`src/rtl/uart_tx_periph_if.sv`:
```
// Bus interface for uart_tx_periph: MEM-stage word access signals.
interface uart_tx_periph_if;
    logic [31:0] addr;
    logic        Mem_rd;
    logic        Mem_wr;
    logic [31:0] Write_data;
    logic [31:0] Read_data;

    // Pipeline / bus decoder side.
    modport master (
        output addr,
        output Mem_rd,
        output Mem_wr,
        output Write_data,
        input  Read_data
    );

    // Peripheral side.
    modport slave (
        input  addr,
        input  Mem_rd,
        input  Mem_wr,
        input  Write_data,
        output Read_data
    );
endinterface

```
`src/rtl/uart_tx_periph.sv`:
```
// Memory-mapped 8N1 UART transmitter with TX FIFO, programmable baud divisor and
// drain interrupt. Register window: TXDATA, STATUS, CTRL, BAUDDIV.
// Optional macro UART_TX_PARITY_EN adds a parity bit (CTRL bit2: 0 even, 1 odd).
module uart_tx_periph #(
    parameter logic [31:0] BASE_ADDR   = 32'h4000_0010,
    parameter int unsigned FIFO_DEPTH  = 8,
    parameter logic [15:0] DEFAULT_DIV = 16'd868
) (
    input  logic            clk,
    input  logic            reset,
    uart_tx_periph_if.slave bus,
    output logic            tx,
    output logic            irq
);
    localparam int unsigned PtrW = $clog2(FIFO_DEPTH);
    localparam int unsigned CntW = PtrW + 1;
`ifdef UART_TX_PARITY_EN
    localparam int unsigned CtrlW = 3;
`else
    localparam int unsigned CtrlW = 2;
`endif

    typedef enum logic [2:0] {StIdle, StStart, StData, StParity, StStop} state_e;

    // Register file and FIFO state
    logic [CtrlW-1:0] ctrl_q;
    logic [15:0]      div_q;
    logic             overrun_q;
    logic [7:0]       fifo_q [FIFO_DEPTH];
    logic [PtrW-1:0]  wr_ptr_q, rd_ptr_q;
    logic [CntW-1:0]  count_q, count_d;

    // Transmit FSM state
    state_e           state_q;
    logic             tx_q;
    logic [7:0]       shift_q;
    logic [2:0]       bit_cnt_q;
    logic [15:0]      baud_cnt_q;
    logic [15:0]      bit_div_q;
`ifdef UART_TX_PARITY_EN
    logic             par_q;
`endif

    logic        sel, wr_txdata, wr_status, wr_ctrl, wr_div;
    logic [1:0]  idx;
    logic        full, empty, push, pop, bit_end, busy;
    logic [15:0] div_eff;
    logic [7:0]  head;
    logic [31:0] status;
    logic [31:0] rdata;
    logic        unused_bits;

    assign sel       = (bus.addr[31:4] == BASE_ADDR[31:4]);
    assign idx       = bus.addr[3:2];
    assign wr_txdata = sel && bus.Mem_wr && (idx == 2'd0);
    assign wr_status = sel && bus.Mem_wr && (idx == 2'd1);
    assign wr_ctrl   = sel && bus.Mem_wr && (idx == 2'd2);
    assign wr_div    = sel && bus.Mem_wr && (idx == 2'd3);

    assign full    = (count_q == CntW'(FIFO_DEPTH));
    assign empty   = (count_q == '0);
    assign head    = fifo_q[rd_ptr_q];
    assign div_eff = (div_q == 16'd0) ? 16'd1 : div_q;
    assign bit_end = (baud_cnt_q == bit_div_q - 16'd1);
    assign busy    = (state_q != StIdle);
    // Pops happen when leaving IDLE or at the end of a stop bit (back-to-back frames).
    assign pop     = ctrl_q[0] && !empty &&
                     ((state_q == StIdle) || ((state_q == StStop) && bit_end));
    // A push into a full FIFO is accepted only when a pop frees a slot this cycle.
    assign push    = wr_txdata && (!full || pop);

    assign tx  = tx_q;
    assign irq = ctrl_q[1] && empty && (state_q == StIdle);

    assign unused_bits = ^{bus.addr[1:0], bus.Write_data[31:16]};

    assign status = {17'd0, 7'(count_q), 4'd0, overrun_q, empty, full, busy};

    // Combinational read mux; zero when not addressed.
    always_comb begin
        rdata = '0;
        if (sel && bus.Mem_rd) begin
            case (idx)
                2'd1:    rdata = status;
                2'd2:    rdata = {{(32 - CtrlW){1'b0}}, ctrl_q};
                2'd3:    rdata = {16'd0, div_q};
                default: rdata = '0;
            endcase
        end
    end
    assign bus.Read_data = rdata;

    // FIFO occupancy next-state.
    always_comb begin
        count_d = count_q;
        case ({push, pop})
            2'b10:   count_d = count_q + 1'b1;
            2'b01:   count_d = count_q - 1'b1;
            default: count_d = count_q;
        endcase
    end

    // FIFO storage; contents are don't-care until written.
    always_ff @(posedge clk) begin
        if (push) begin
            fifo_q[wr_ptr_q] <= bus.Write_data[7:0];
        end
    end

    // FIFO pointers, count and software-visible registers.
    always_ff @(posedge clk or posedge reset) begin
        if (reset) begin
            wr_ptr_q  <= '0;
            rd_ptr_q  <= '0;
            count_q   <= '0;
            ctrl_q    <= '0;
            div_q     <= DEFAULT_DIV;
            overrun_q <= 1'b0;
        end else begin
            count_q <= count_d;
            if (push) wr_ptr_q <= wr_ptr_q + 1'b1;
            if (pop)  rd_ptr_q <= rd_ptr_q + 1'b1;
            if (wr_ctrl) ctrl_q <= bus.Write_data[CtrlW-1:0];
            if (wr_div)  div_q  <= bus.Write_data[15:0];
            // A new overrun wins over a same-cycle clear.
            if (wr_txdata && full && !pop) begin
                overrun_q <= 1'b1;
            end else if (wr_status && bus.Write_data[3]) begin
                overrun_q <= 1'b0;
            end
        end
    end

    // Transmit FSM: each bit lasts bit_div_q cycles, latched at every bit boundary.
    always_ff @(posedge clk or posedge reset) begin
        if (reset) begin
            state_q    <= StIdle;
            tx_q       <= 1'b1;
            shift_q    <= '0;
            bit_cnt_q  <= '0;
            baud_cnt_q <= '0;
            bit_div_q  <= 16'd1;
`ifdef UART_TX_PARITY_EN
            par_q      <= 1'b0;
`endif
        end else begin
            if (state_q != StIdle) begin
                baud_cnt_q <= bit_end ? 16'd0 : baud_cnt_q + 16'd1;
            end
            case (state_q)
                StIdle: begin
                    if (pop) begin
                        state_q    <= StStart;
                        tx_q       <= 1'b0;
                        shift_q    <= head;
                        baud_cnt_q <= '0;
                        bit_div_q  <= div_eff;
`ifdef UART_TX_PARITY_EN
                        par_q      <= (^head) ^ ctrl_q[2];
`endif
                    end
                end
                StStart: begin
                    if (bit_end) begin
                        state_q   <= StData;
                        tx_q      <= shift_q[0];
                        bit_cnt_q <= '0;
                        bit_div_q <= div_eff;
                    end
                end
                StData: begin
                    if (bit_end) begin
                        bit_div_q <= div_eff;
                        if (bit_cnt_q == 3'd7) begin
                            bit_cnt_q <= '0;
`ifdef UART_TX_PARITY_EN
                            state_q <= StParity;
                            tx_q    <= par_q;
`else
                            state_q <= StStop;
                            tx_q    <= 1'b1;
`endif
                        end else begin
                            bit_cnt_q <= bit_cnt_q + 3'd1;
                            shift_q   <= {1'b0, shift_q[7:1]};
                            tx_q      <= shift_q[1];
                        end
                    end
                end
`ifdef UART_TX_PARITY_EN
                StParity: begin
                    if (bit_end) begin
                        state_q   <= StStop;
                        tx_q      <= 1'b1;
                        bit_div_q <= div_eff;
                    end
                end
`endif
                StStop: begin
                    if (bit_end) begin
                        bit_div_q <= div_eff;
                        if (pop) begin
                            state_q <= StStart;
                            tx_q    <= 1'b0;
                            shift_q <= head;
`ifdef UART_TX_PARITY_EN
                            par_q   <= (^head) ^ ctrl_q[2];
`endif
                        end else begin
                            state_q <= StIdle;
                        end
                    end
                end
                default: begin
                    state_q <= StIdle;
                    tx_q    <= 1'b1;
                end
            endcase
        end
    end
endmodule

```
`src/flat_wrapper.sv`:
```
// flat-port wrapper written by rule: the top's interface ports become plain ports
module uart_tx_periph_flat 
#(
    parameter logic [31:0] BASE_ADDR   = 32'h4000_0010,
    parameter int unsigned FIFO_DEPTH  = 8,
    parameter logic [15:0] DEFAULT_DIV = 16'd868
)
  (clk, reset, tx, irq, bus_addr, bus_Mem_rd, bus_Mem_wr, bus_Write_data, bus_Read_data);
  uart_tx_periph_if bus_i ();
  input  logic clk;
  input  logic reset;
  output logic tx;
  output logic irq;
  input wire logic [$bits(bus_i.addr)-1:0] bus_addr;
  input wire logic [$bits(bus_i.Mem_rd)-1:0] bus_Mem_rd;
  input wire logic [$bits(bus_i.Mem_wr)-1:0] bus_Mem_wr;
  input wire logic [$bits(bus_i.Write_data)-1:0] bus_Write_data;
  output wire logic [$bits(bus_i.Read_data)-1:0] bus_Read_data;
  assign bus_i.addr = bus_addr;
  assign bus_i.Mem_rd = bus_Mem_rd;
  assign bus_i.Mem_wr = bus_Mem_wr;
  assign bus_i.Write_data = bus_Write_data;
  assign bus_Read_data = bus_i.Read_data;
  uart_tx_periph #(.BASE_ADDR(BASE_ADDR), .FIFO_DEPTH(FIFO_DEPTH), .DEFAULT_DIV(DEFAULT_DIV)) u_core (.clk(clk), .reset(reset), .bus(bus_i), .tx(tx), .irq(irq));
endmodule
```
`config.mk`:
```
export PLATFORM = asap7
export DESIGN_NAME = uart_tx_periph_flat
export DESIGN_NICKNAME = d
export VERILOG_FILES = /design/src/rtl/uart_tx_periph_if.sv /design/src/rtl/uart_tx_periph.sv /design/src/flat_wrapper.sv
export SDC_FILE = /design/constraint.sdc
export NUM_CORES = 1
export LEC_CHECK = 0
export BUFFER_PORTS_ARGS = -buffer_cell BUFx3_ASAP7_75t_R
export CORE_ASPECT_RATIO = 0.5
export CORE_UTILIZATION = 35
export CORNER = WC
export CTS_CLUSTER_DIAMETER = 30
export DETAILED_ROUTE_END_ITERATION = 16
export PLACE_DENSITY = 0.51
export SLEW_MARGIN = 30
export SYNTH_ARGS = -nofsm -noshare
export SYNTH_HDL_FRONTEND = slang
export SYNTH_SLANG_ARGS = --single-unit
```
`constraint.sdc`:
```
# times in ps, capacitances in fF
create_clock -name clk -period 960 [get_ports clk]
set_input_delay 192 -clock clk [delete_from_list [all_inputs] [get_ports clk]]
set_output_delay 192 -clock clk [all_outputs]
set_load 2 [all_outputs]
```
==> impl_metrics.yaml, run 1 <==
detailed_routing:
  final_antenna_net_count: 0
  wl_m4_um: 160
  post-route-drc-count: 0
  dr.pass1.iters: 4
  routed_wire_length_per_instance_um: 2.25
  wirelength_um: 2660
  wl_m3_um: 1280
  vias_per_cell: 7.30
  drt-m2-wl_um: 1130
  first_iter_violations: 241
  route.vias.total: 8632
finish:
  regArea_um2: 47.5
  multiInputGateArea_um2: 61.2
  nets: 1117
  antenna_cells: 0
  nFillCells: 1707
  flow.area_growth_from_synthesis_pct: 15.7
  layout.cells.most_common: "INVx1_ASAP7_75t_R"
  drive_gt1_share_pct: 32.7
  commonest_cells_after_routing_fill_and_taps_aside: "INVx1_ASAP7_75t_R, OA21x2_ASAP7_75t_R, NAND2x1_ASAP7_75t_R"
power:
  power.share.combinational_pct: 4.2
  finalPower_uw: 332
  share_clk_of_total_power_pct: 60.7
  power.static_leakage_uw: 1.92
  power.internal_uw: 254
  power.share.switching_pct: 23.0
  power.share.sequential_pct: 35.0
  p_sw_uw: 76.5
  pwr_density_cell_nw_per_um2: 2390
  vdd_drop_max_uv: 1270
timing:
  post-route-worst-setup-slack_ps: 130
  ratio_of_final_minimum_period_to_clock_period_pct: 86.5
  fin_crit_ps: 830
  final-setup-viol-count: 0
  timing.final.max_slew_violations: 0
  number_of_endpoints_with_negative_hold_slack_in_the_final_report: 0
  timing.max_slew.rel_slack_pct: 52.9
  timing.fmax_mhz: 1200
  max_slew.worst_pin.slew_ps: 151
  timing.clock.skew_ps: 11.0
  summed_negative_setup_slack_over_all_endpoints_ps: 0
  unrepaired_setup_endpoints_after_global_routing: "no"
placed_design:
  io_buffer_count: 67
  final_weighted_congestion_in_routability_driven_placement: 0.550
  pre_cts_slack_ps: 132
  hpwlAfterDp_um: 1940
global_routing:
  grt_overflow: 0
  grt_max_degree: 68
  grt_pass1_vias: 7849
  grt.total_usage_pct: 7.68
  grt_first_pass_wirelength_um: 4140
synthesis:
  yosys_register_bits: 140
  synth.cell_area_um2: 120
  ys.flop_type: "DFFASRHQNx1_ASAP7_75t_R"
  yosysWarnings: 1
  synth_area_leader_cell: "DFFASRHQNx1_ASAP7_75t_R"
  top_post_synthesis_cells_by_area: "DFFASRHQNx1_ASAP7_75t_R, DFFHQNx1_ASAP7_75t_R, OA21x2_ASAP7_75t_R"
  synth_cell_type_count: 39
  synthesis.area_per_instance_um2: 0.128
  synth.yosys.seq_area_share_pct: 39.5
  synth-async-reset-ratio_pct: 54.3
  netlist.area_leader.share_pct: 24.0
  gate_count_of_the_mapped_netlist: 936
run_status:
  outcome: "finished, final reports clean"
cts:
  ctsHtreeMaxLevel: 4
  cts_setup_buffers: 0
  clk_pin_slew_ps: 18
  holdBufCountCts: 0
  cts_inserted_buffers: 17
  cts_root_buffer: "BUFx8_ASAP7_75t_R"
  clock_tree_from_tritoncts: "built"
  bufs_on_longest_clock_path: 2
  clock-sinks: 140
  insertion_delay_ps: 116
  post_cts.resized_instances: 0
die:
  standard_cell_row_count: 48
  design.die.area_um2: 426
  die_y_extent_um: 15.1
  top_level_ports: 102
  start_util_pct: 35.5
  x_dimension_of_the_die_um: 28.2
  design.core.area_um2: 339
critical_path:
  critPathRequiredTime_ps: 768
  rrSetupSlack_ps: 202
  critPathMaxFanout: 8
  worst_setup_end_kind: "output pin"
  startpoint_type: "primary input"
  cp.arrival_ps: 638
  criticalPathCategory: "primary input to output pin"
flow_run:
  cap_violations: 0
min_path:
  worst_hold_path_type: "primary input to asynchronous set/reset pin"
[routing by layer]
layer / vias up / global-route usage [%] / part of all wire [%]
M6: 0 / 0 / 0
M4: 98 / 2.08 / 6.0
M1: 3325 / - / -
M2: 4848 / 18.3 / 42
M5: 0 / 2.14 / 3.6
M3: 361 / 14.9 / 48
M7: - / 0 / 0
[power groups by stage]
stage               clock network (uW)  logic, uW  registers, uW
global route                       209       14.9            116
finish                             202       14.1            116
global placement                     0       13.3            119
floorplan                            0       9.08            120
CTS                                204       14.0            116
detailed placement                   0       14.0            119
[stage by stage]
step	cells	utilization (%)	area [um2]	hold WS (ps)
after CTS	1176	40.7	138	80.8
after global placement	1137	37.7	128	90.2
after floorplan	1026	-	124	85.6
after global routing	1182	41.1	139	78.4
final	1182	41.1	139	81.7
after detailed placement	1144	38.0	129	90.6
[critical path, cell delays in order]
cell and delay [ps]:
BUFx3_ASAP7_75t_R 23, OR4x1_ASAP7_75t_R 60, OR5x1_ASAP7_75t_R 80, OR4x1_ASAP7_75t_R 54, INVx1_ASAP7_75t_R 22, AND3x1_ASAP7_75t_R 71
NAND2x1_ASAP7_75t_R 71, NOR2x1_ASAP7_75t_R 27, BUFx3_ASAP7_75t_R 34
[kinds of logic (layout without fill, tap and decap cells)]
group	Yosys count	in the layout	synth area share (%)
AO/OA/AOI/OAI	273	273	24.1
XOR/XNOR	29	29	3.90
adder cells (fa/ha/maj)	2	2	0.279
buffers and inverters	198	233	9.45
flip-flops	140	140	39.5
other	2	92	0.0728
AND/OR/NAND/NOR	292	292	22.7
[area by class of cell]
class | instances | area share (%)
Multi-Input combinational cell | 596 | 44.0
Clock buffer | 23 | 5.21
Tie cell | 92 | 2.89
Sequential cell | 140 | 34.1
Clock inverter | 9 | 1.30
Inverter | 113 | 3.58
Tap cell | 121 | 2.54
Timing Repair Buffer | 88 | 6.30
[registers in the layout, summed over array words and instances, names as in the netlist]
signal / cells
u_core.fifo_q: 64
u_core.overrun_q: 1
u_core.rd_ptr_q: 3
u_core.tx: 1
u_core.wr_ptr_q: 3
u_core.count_q: 4
u_core.ctrl_q: 2
u_core.bit_div_q: 16
u_core.state_q: 3
u_core.shift_q: 8
u_core.bit_cnt_q: 3
u_core.div_q: 16
u_core.baud_cnt_q: 16
[Yosys cell counts, drive strengths merged, types with 7 or more instances]
library cell	n
OA21	107
AND4	15
BUF	85
OAI21	21
NAND2	79
AND3	33
AND2	29
AOI21	26
AND5	7
OR4	50
NOR2	15
OR2	11
INV	113
XNOR2	21
OR3	44
XOR2	8
DFFASRHQN	76
DFFHQN	64
OA211	44
AO21	62
[worst paths after layout]
path,startpoint,end,depth (start not counted)
max in group asynchronous,reset,u_core.bit_div_q[0]$_DFFE_PP1P_,5
min in group clk,u_core.bit_div_q[15]$_DFFE_PP0P_,u_core.bit_div_q[15]$_DFFE_PP0P_,1
hold reg to reg,u_core.bit_div_q[15]$_DFFE_PP0P_,u_core.bit_div_q[15]$_DFFE_PP0P_,1
setup reg to reg,u_core.bit_div_q[0]$_DFFE_PP1P_,u_core.count_q[2]$_DFFE_PP0P_,11
setup / recovery,bus_addr[18],bus_Read_data[15],9
hold / removal,reset,u_core.baud_cnt_q[4]$_DFF_PP0_,2
Note: power is estimated with default switching activity, not from simulation.
==> run 2, diff against run 1 <==
--- a/config.mk
+++ b/config.mk
@@ -12,6 +12,7 @@
 export CTS_CLUSTER_DIAMETER = 30
 export DETAILED_ROUTE_END_ITERATION = 16
 export PLACE_DENSITY = 0.51
+export RECOVER_POWER = 100
 export SLEW_MARGIN = 30
 export SYNTH_ARGS = -nofsm -noshare
 export SYNTH_HDL_FRONTEND = slang
==> impl_metrics.yaml, run 2 (same netlist as run 1, synthesis figures left out) <==
critical_path:
  max_stage_delay_ps: 124
  timing.critical_path.slowest_stage_cell: "AND4x1_ASAP7_75t_R"
  critical_path_buffer_and_inverter_count: 1
  critPathRequiredTime_ps: 1063
  worst_path_dominant_cell_family: "simple AND/OR/NAND/NOR gates"
  critPathMaxFanout: 27
  rr_startpoint: "u_core.bit_div_q[0]$_DFFE_PP1P_"
  cp.arrival_ps: 941
  critical_path.startpoint: "u_core.bit_div_q[0]$_DFFE_PP1P_"
  rrSetupSlack_ps: 122
  startpoint_type: "flip-flop"
  worst_setup_end_kind: "flip-flop"
  path_cells: "AND4x1 > AND5x1 > OA211x2 > OR2x2 > AND4x1 > AO21x1 > BUFx2 > NAND2x1 > OA21x2"
  path_common_cell: "AND4x1_ASAP7_75t_R"
  criticalPathCategory: "flip-flop to flip-flop"
cts:
  holdBufCountCts: 0
  cts_root_buffer: "BUFx8_ASAP7_75t_R"
  ctsHtreeMaxLevel: 4
  bufs_on_longest_clock_path: 2
  cts_setup_buffers: 0
  clock_tree_from_tritoncts: "built"
  post_cts.resized_instances: 0
  clock-sinks: 140
  clk_pin_slew_ps: 19
  insertion_delay_ps: 116
  cts_inserted_buffers: 17
finish:
  layout.cells.most_common: "INVx1_ASAP7_75t_R"
  nFillCells: 1722
  post-route-util_pct: 40.7
  nets: 1117
  multiInputGateArea_um2: 61.2
  regArea_um2: 47.5
  design_area_um2: 138
  antenna_cells: 0
  registers.top_by_ff_count: "u_core.fifo_q"
  largest_register_ffs: 64
  drive_gt1_share_pct: 32.1
  flow.area_growth_from_synthesis_pct: 14.8
  commonest_cells_after_routing_fill_and_taps_aside: "INVx1_ASAP7_75t_R, OA21x2_ASAP7_75t_R, NAND2x1_ASAP7_75t_R"
die:
  start_util_pct: 35.5
  design.core.area_um2: 339
  design.die.area_um2: 426
  standard_cell_row_count: 48
  top_level_ports: 102
  x_dimension_of_the_die_um: 28.2
  die_y_extent_um: 15.1
global_routing:
  grt_pass1_vias: 7849
  grt_overflow: 0
  grt.total_usage_pct: 7.68
  grt_max_degree: 68
  grt_first_pass_wirelength_um: 4140
detailed_routing:
  wl_m4_um: 150
  dr.pass1.iters: 3
  wirelength_um: 2670
  wl_m3_um: 1290
  highest_layer: "M5"
  first_iter_violations: 241
  post-route-drc-count: 0
  vias_per_cell: 7.30
  drt-m2-wl_um: 1140
  routed_wire_length_per_instance_um: 2.26
  route.vias.total: 8627
  final_antenna_net_count: 0
timing:
  post-route-worst-setup-slack_ps: 122
  unrepaired_setup_endpoints_after_global_routing: "no"
  timing.final.max_slew_violations: 0
  timing.fmax_mhz: 1190
  number_of_endpoints_with_negative_hold_slack_in_the_final_report: 0
  holdWs_ps: 88.1
  timing.max_slew.rel_slack_pct: 32.9
  fin_crit_ps: 838
  timing.clock.skew_ps: 10.8
  final-setup-viol-count: 0
  summed_negative_setup_slack_over_all_endpoints_ps: 0
  max_slew.worst_pin.slew_ps: 215
  ratio_of_final_minimum_period_to_clock_period_pct: 87.3
placed_design:
  pre_cts_slack_ps: 132
  io_buffer_count: 67
  final_weighted_congestion_in_routability_driven_placement: 0.550
  hpwlAfterDp_um: 1940
  post_dp_cell_area_um2: 129
power:
  power.share.combinational_pct: 4.1
  power.static_leakage_uw: 1.87
  vdd_drop_max_uv: 1270
  pwr_density_cell_nw_per_um2: 2400
  p_sw_uw: 76.5
  share_clk_of_total_power_pct: 60.8
  power.share.sequential_pct: 35.1
  power.internal_uw: 253
  power.share.switching_pct: 23.1
flow_run:
  cap_violations: 0
run_status:
  outcome: "finished, final reports clean"
min_path:
  min_from: "u_core.bit_div_q[15]$_DFFE_PP0P_"
  worst_hold_path_type: "flip-flop to flip-flop"
[run 2: changes by cell type in the layout (fill, tap and decap cells not counted), moves of 2 or more]
cell / before / now
BUFx10_ASAP7_75t_R: 2 / 0
BUFx3_ASAP7_75t_R: 72 / 50
BUFx2_ASAP7_75t_R: 6 / 35
BUFx6f_ASAP7_75t_R: 4 / 1
AND4x2_ASAP7_75t_R: 5 / 1
AND4x1_ASAP7_75t_R: 10 / 14
[run 2: final timing paths]
kind / endpoint / depth (start not counted)
worst max register to register: u_core.fifo_q[0][7]$_DFFE_PP_ / 9
worst max-delay path: u_core.fifo_q[0][7]$_DFFE_PP_ / 9
max in group asynchronous: u_core.bit_div_q[0]$_DFFE_PP1P_ / 5
worst min register to register: u_core.bit_div_q[15]$_DFFE_PP0P_ / 1
worst min-delay path: u_core.bit_div_q[15]$_DFFE_PP0P_ / 1
min in group asynchronous: u_core.baud_cnt_q[4]$_DFF_PP0_ / 2
[run 2: layer usage]
metal  GRT usage (%)  vias to the layer above
M3              14.9                      359
M7                 0                        -
M6                 0                        0
M1                 -                     3325
M5              2.14                        0
M4              2.08                       97
M2              18.3                     4846
[run 2: area by class of cell]
type	instances	area share (%)
clock buffers	23	5.25
clock inverters	9	1.31
inverters	113	3.58
multi-input cells	596	44.3
flip-flops and latches	140	34.4
well taps	121	2.56
tie cells	92	2.92
repair buffers	88	5.62
[run 2: power groups by stage]
stage / Combinational, uW / Clock [uW] / Sequential, uW
after CTS: 14.0 / 204 / 116
final: 13.4 / 202 / 116
after detailed placement: 14.0 / 0 / 119
after global placement: 13.3 / 0 / 119
after global routing: 14.3 / 209 / 116
after floorplan: 9.08 / 0 / 120
[run 2: per-stage QoR]
stage          instances  power [uW]
4_1_cts             1176         334
3_3_place_gp        1137         133
3_5_place_dp        1144         133
6_report            1182         331
2_1_floorplan       1026         129
5_1_grt             1182         340
[run 2: worst register-to-register path: stages (launching register included)]
cell                     delay, ps
DFFASRHQNx1_ASAP7_75t_R        113
AND4x1_ASAP7_75t_R             125
AND5x1_ASAP7_75t_R              84
OA211x2_ASAP7_75t_R             47
OR2x2_ASAP7_75t_R               33
AND4x1_ASAP7_75t_R              60
AO21x1_ASAP7_75t_R             105
BUFx2_ASAP7_75t_R              123
NAND2x1_ASAP7_75t_R             84
OA21x2_ASAP7_75t_R              56
==> run 3, diff against run 2 <==
--- a/config.mk
+++ b/config.mk
@@ -5,6 +5,7 @@
 export SDC_FILE = /design/constraint.sdc
 export NUM_CORES = 1
 export LEC_CHECK = 0
+export ABC_AREA = 1
 export BUFFER_PORTS_ARGS = -buffer_cell BUFx3_ASAP7_75t_R
 export CORE_ASPECT_RATIO = 0.5
 export CORE_UTILIZATION = 35
==> impl_metrics.yaml, run 3 <==
synthesis:
  yosys_register_bits: 140
  synth.cell_area_um2: 131
  synth.top_cells.by_count: "OAI21x1_ASAP7_75t_R, INVx1_ASAP7_75t_R, DFFASRHQNx1_ASAP7_75t_R, NOR2x1_ASAP7_75t_R, AO21x1_ASAP7_75t_R"
  synth_area_leader_cell: "DFFASRHQNx1_ASAP7_75t_R"
  ys.flop_type: "DFFASRHQNx1_ASAP7_75t_R"
  synthesis.area_per_instance_um2: 0.130
  top_post_synthesis_cells_by_area: "DFFASRHQNx1_ASAP7_75t_R, OAI21x1_ASAP7_75t_R, DFFHQNx1_ASAP7_75t_R"
  yosysWarnings: 1
  synth.most_common_cell: "OAI21x1_ASAP7_75t_R"
  synth-async-reset-ratio_pct: 54.3
  synth_cell_type_count: 45
  netlist.area_leader.share_pct: 22.0
  synth.yosys.seq_area_share_pct: 36.2
  gate_count_of_the_mapped_netlist: 1007
cts:
  cts_root_buffer: "BUFx8_ASAP7_75t_R"
  cts_inserted_buffers: 17
  clock-sinks: 140
  bufs_on_longest_clock_path: 2
  insertion_delay_ps: 114
  clock_tree_from_tritoncts: "built"
  ctsHtreeMaxLevel: 4
  clk_pin_slew_ps: 19
  post_cts.resized_instances: 0
  cts_setup_buffers: 0
  holdBufCountCts: 0
critical_path:
  critPathMaxFanout: 11
  path_cells: "NAND2x2 > NOR2x1 > NAND2x2 > NOR2x1 > NAND2x1 > XNOR2x2 > NAND3x1 > NOR2x1 > AOI21x1 > OAI21x1 > AND2x4 > NAND3x1 > OAI21x1"
  cp.arrival_ps: 937
  critical_path_buffer_and_inverter_count: 0
  worst_setup_end_kind: "flip-flop"
  max_stage_delay_ps: 126
  timing.critical_path.slowest_stage_cell: "DFFASRHQNx1_ASAP7_75t_R"
  startpoint_type: "flip-flop"
  criticalPathCategory: "flip-flop to flip-flop"
  worst_path_dominant_cell_family: "simple AND/OR/NAND/NOR gates"
  critPathRequiredTime_ps: 1057
  path_common_cell: "NOR2x1_ASAP7_75t_R"
finish:
  antenna_cells: 0
  drive_gt1_share_pct: 19.8
  nets: 1200
  commonest_cells_after_routing_fill_and_taps_aside: "OAI21x1_ASAP7_75t_R, INVx1_ASAP7_75t_R, NOR2x1_ASAP7_75t_R"
  largest_register_ffs: 64
  registers.top_by_ff_count: "u_core.fifo_q"
  flow.area_growth_from_synthesis_pct: 12.9
  layout.cells.most_common: "OAI21x1_ASAP7_75t_R"
detailed_routing:
  wirelength_um: 2890
  first_iter_violations: 166
  final_antenna_net_count: 0
  dr.pass1.iters: 3
  routed_wire_length_per_instance_um: 2.28
  route.vias.total: 9040
  drt-m2-wl_um: 1250
  wl_m4_um: 148
  wl_m3_um: 1390
  vias_per_cell: 7.12
  post-route-drc-count: 0
die:
  design.core.area_um2: 369
  start_util_pct: 35.6
  top_level_ports: 102
  design.die.area_um2: 461
  standard_cell_row_count: 50
  die_y_extent_um: 15.7
  x_dimension_of_the_die_um: 29.4
timing:
  timing.max_slew.rel_slack_pct: 34.8
  holdWs_ps: 80.7
  fin_crit_ps: 840
  post-route-worst-setup-slack_ps: 120
  number_of_endpoints_with_negative_hold_slack_in_the_final_report: 0
  timing.final.max_slew_violations: 0
  ratio_of_final_minimum_period_to_clock_period_pct: 87.5
  final-setup-viol-count: 0
  timing.clock.skew_ps: 8.70
  summed_negative_setup_slack_over_all_endpoints_ps: 0
  timing.fmax_mhz: 1190
  unrepaired_setup_endpoints_after_global_routing: "no"
  max_slew.worst_pin.slew_ps: 209
global_routing:
  grt_first_pass_wirelength_um: 4480
  grt_overflow: 0
  grt_pass1_vias: 8389
  grt.total_usage_pct: 7.76
  grt_max_degree: 54
placed_design:
  pre_cts_slack_ps: 171
  final_weighted_congestion_in_routability_driven_placement: 0.575
  io_buffer_count: 67
  hpwlAfterDp_um: 2190
run_status:
  outcome: "finished, final reports clean"
power:
  vdd_drop_max_uv: 1370
  pwr_density_cell_nw_per_um2: 2090
  power.static_leakage_uw: 1.90
min_path:
  worst_hold_path_type: "flip-flop to flip-flop"
flow_run:
  cap_violations: 0
run 3: logic make-up (layout without fill, tap and decap cells):
group	count (synthesis)	after routing	share of synthesized area (%)
xor+xnor	34	34	4.17
simple gates	256	256	20.7
fa+ha+maj	1	1	0.156
flops	140	140	36.2
other cells	2	92	0.0667
buf+inv	236	283	9.82
compound gates	338	338	28.9
run 3: per-stage QoR:
stage               instances  util [%]  cell area (um2)  power [uW]
floorplan                1097         -              135         119
global placement         1231      38.0              140         124
detailed placement       1231      38.0              140         124
CTS                      1263      40.2              148         311
global route             1270      40.2              148         318
finish                   1270      40.2              148         309
run 3: area by class of cell:
type,count,area [um2]
Tie cell,92,4.02
Clock inverter,11,1.72
Multi-Input combinational cell,629,70.4
Clock buffer,21,6.46
Inverter,165,7.36
Sequential cell,140,47.5
Tap cell,126,3.67
Fill cell,1895,221
Timing Repair Buffer,86,7.07
run 3: final timing paths:
| check | startpoint | depth (start not counted) | end | slack, ps |
|---|---|---|---|---|
| setup / recovery | u_core.bit_div_q[1]$_DFFE_PP0P_ | 13 | u_core.fifo_q[2][1]$_DFFE_PP_ | 120 |
| max in group asynchronous | reset | 5 | u_core.div_q[6]$_DFFE_PP1P_ | 373 |
| min in group asynchronous | reset | 2 | u_core.shift_q[4]$_DFFE_PP0P_ | 113 |
| setup reg to reg | u_core.bit_div_q[1]$_DFFE_PP0P_ | 13 | u_core.fifo_q[2][1]$_DFFE_PP_ | 120 |
| hold reg to reg | u_core.shift_q[7]$_DFFE_PP0P_ | 1 | u_core.shift_q[7]$_DFFE_PP0P_ | 81 |
| hold / removal | u_core.shift_q[7]$_DFFE_PP0P_ | 1 | u_core.shift_q[7]$_DFFE_PP0P_ | 81 |
run 3: routing by layer:
metal	global-route usage (%)	up-vias	part of all wire, %
M6	0	0	0
M7	0	-	0
M4	2.14	92	5.1
M2	18.3	5132	43
M1	-	3460	-
M5	1.68	0	3.4
M3	15.6	356	48
run 3: where the power goes:
group / leakage (uW) / switching [uW] / internal [uW]
clock network: 0.161 / 69.0 / 119
registers: 0.321 / 0.000419 / 108
logic: 1.42 / 7.58 / 3.58
total: 1.90 / 76.6 / 231
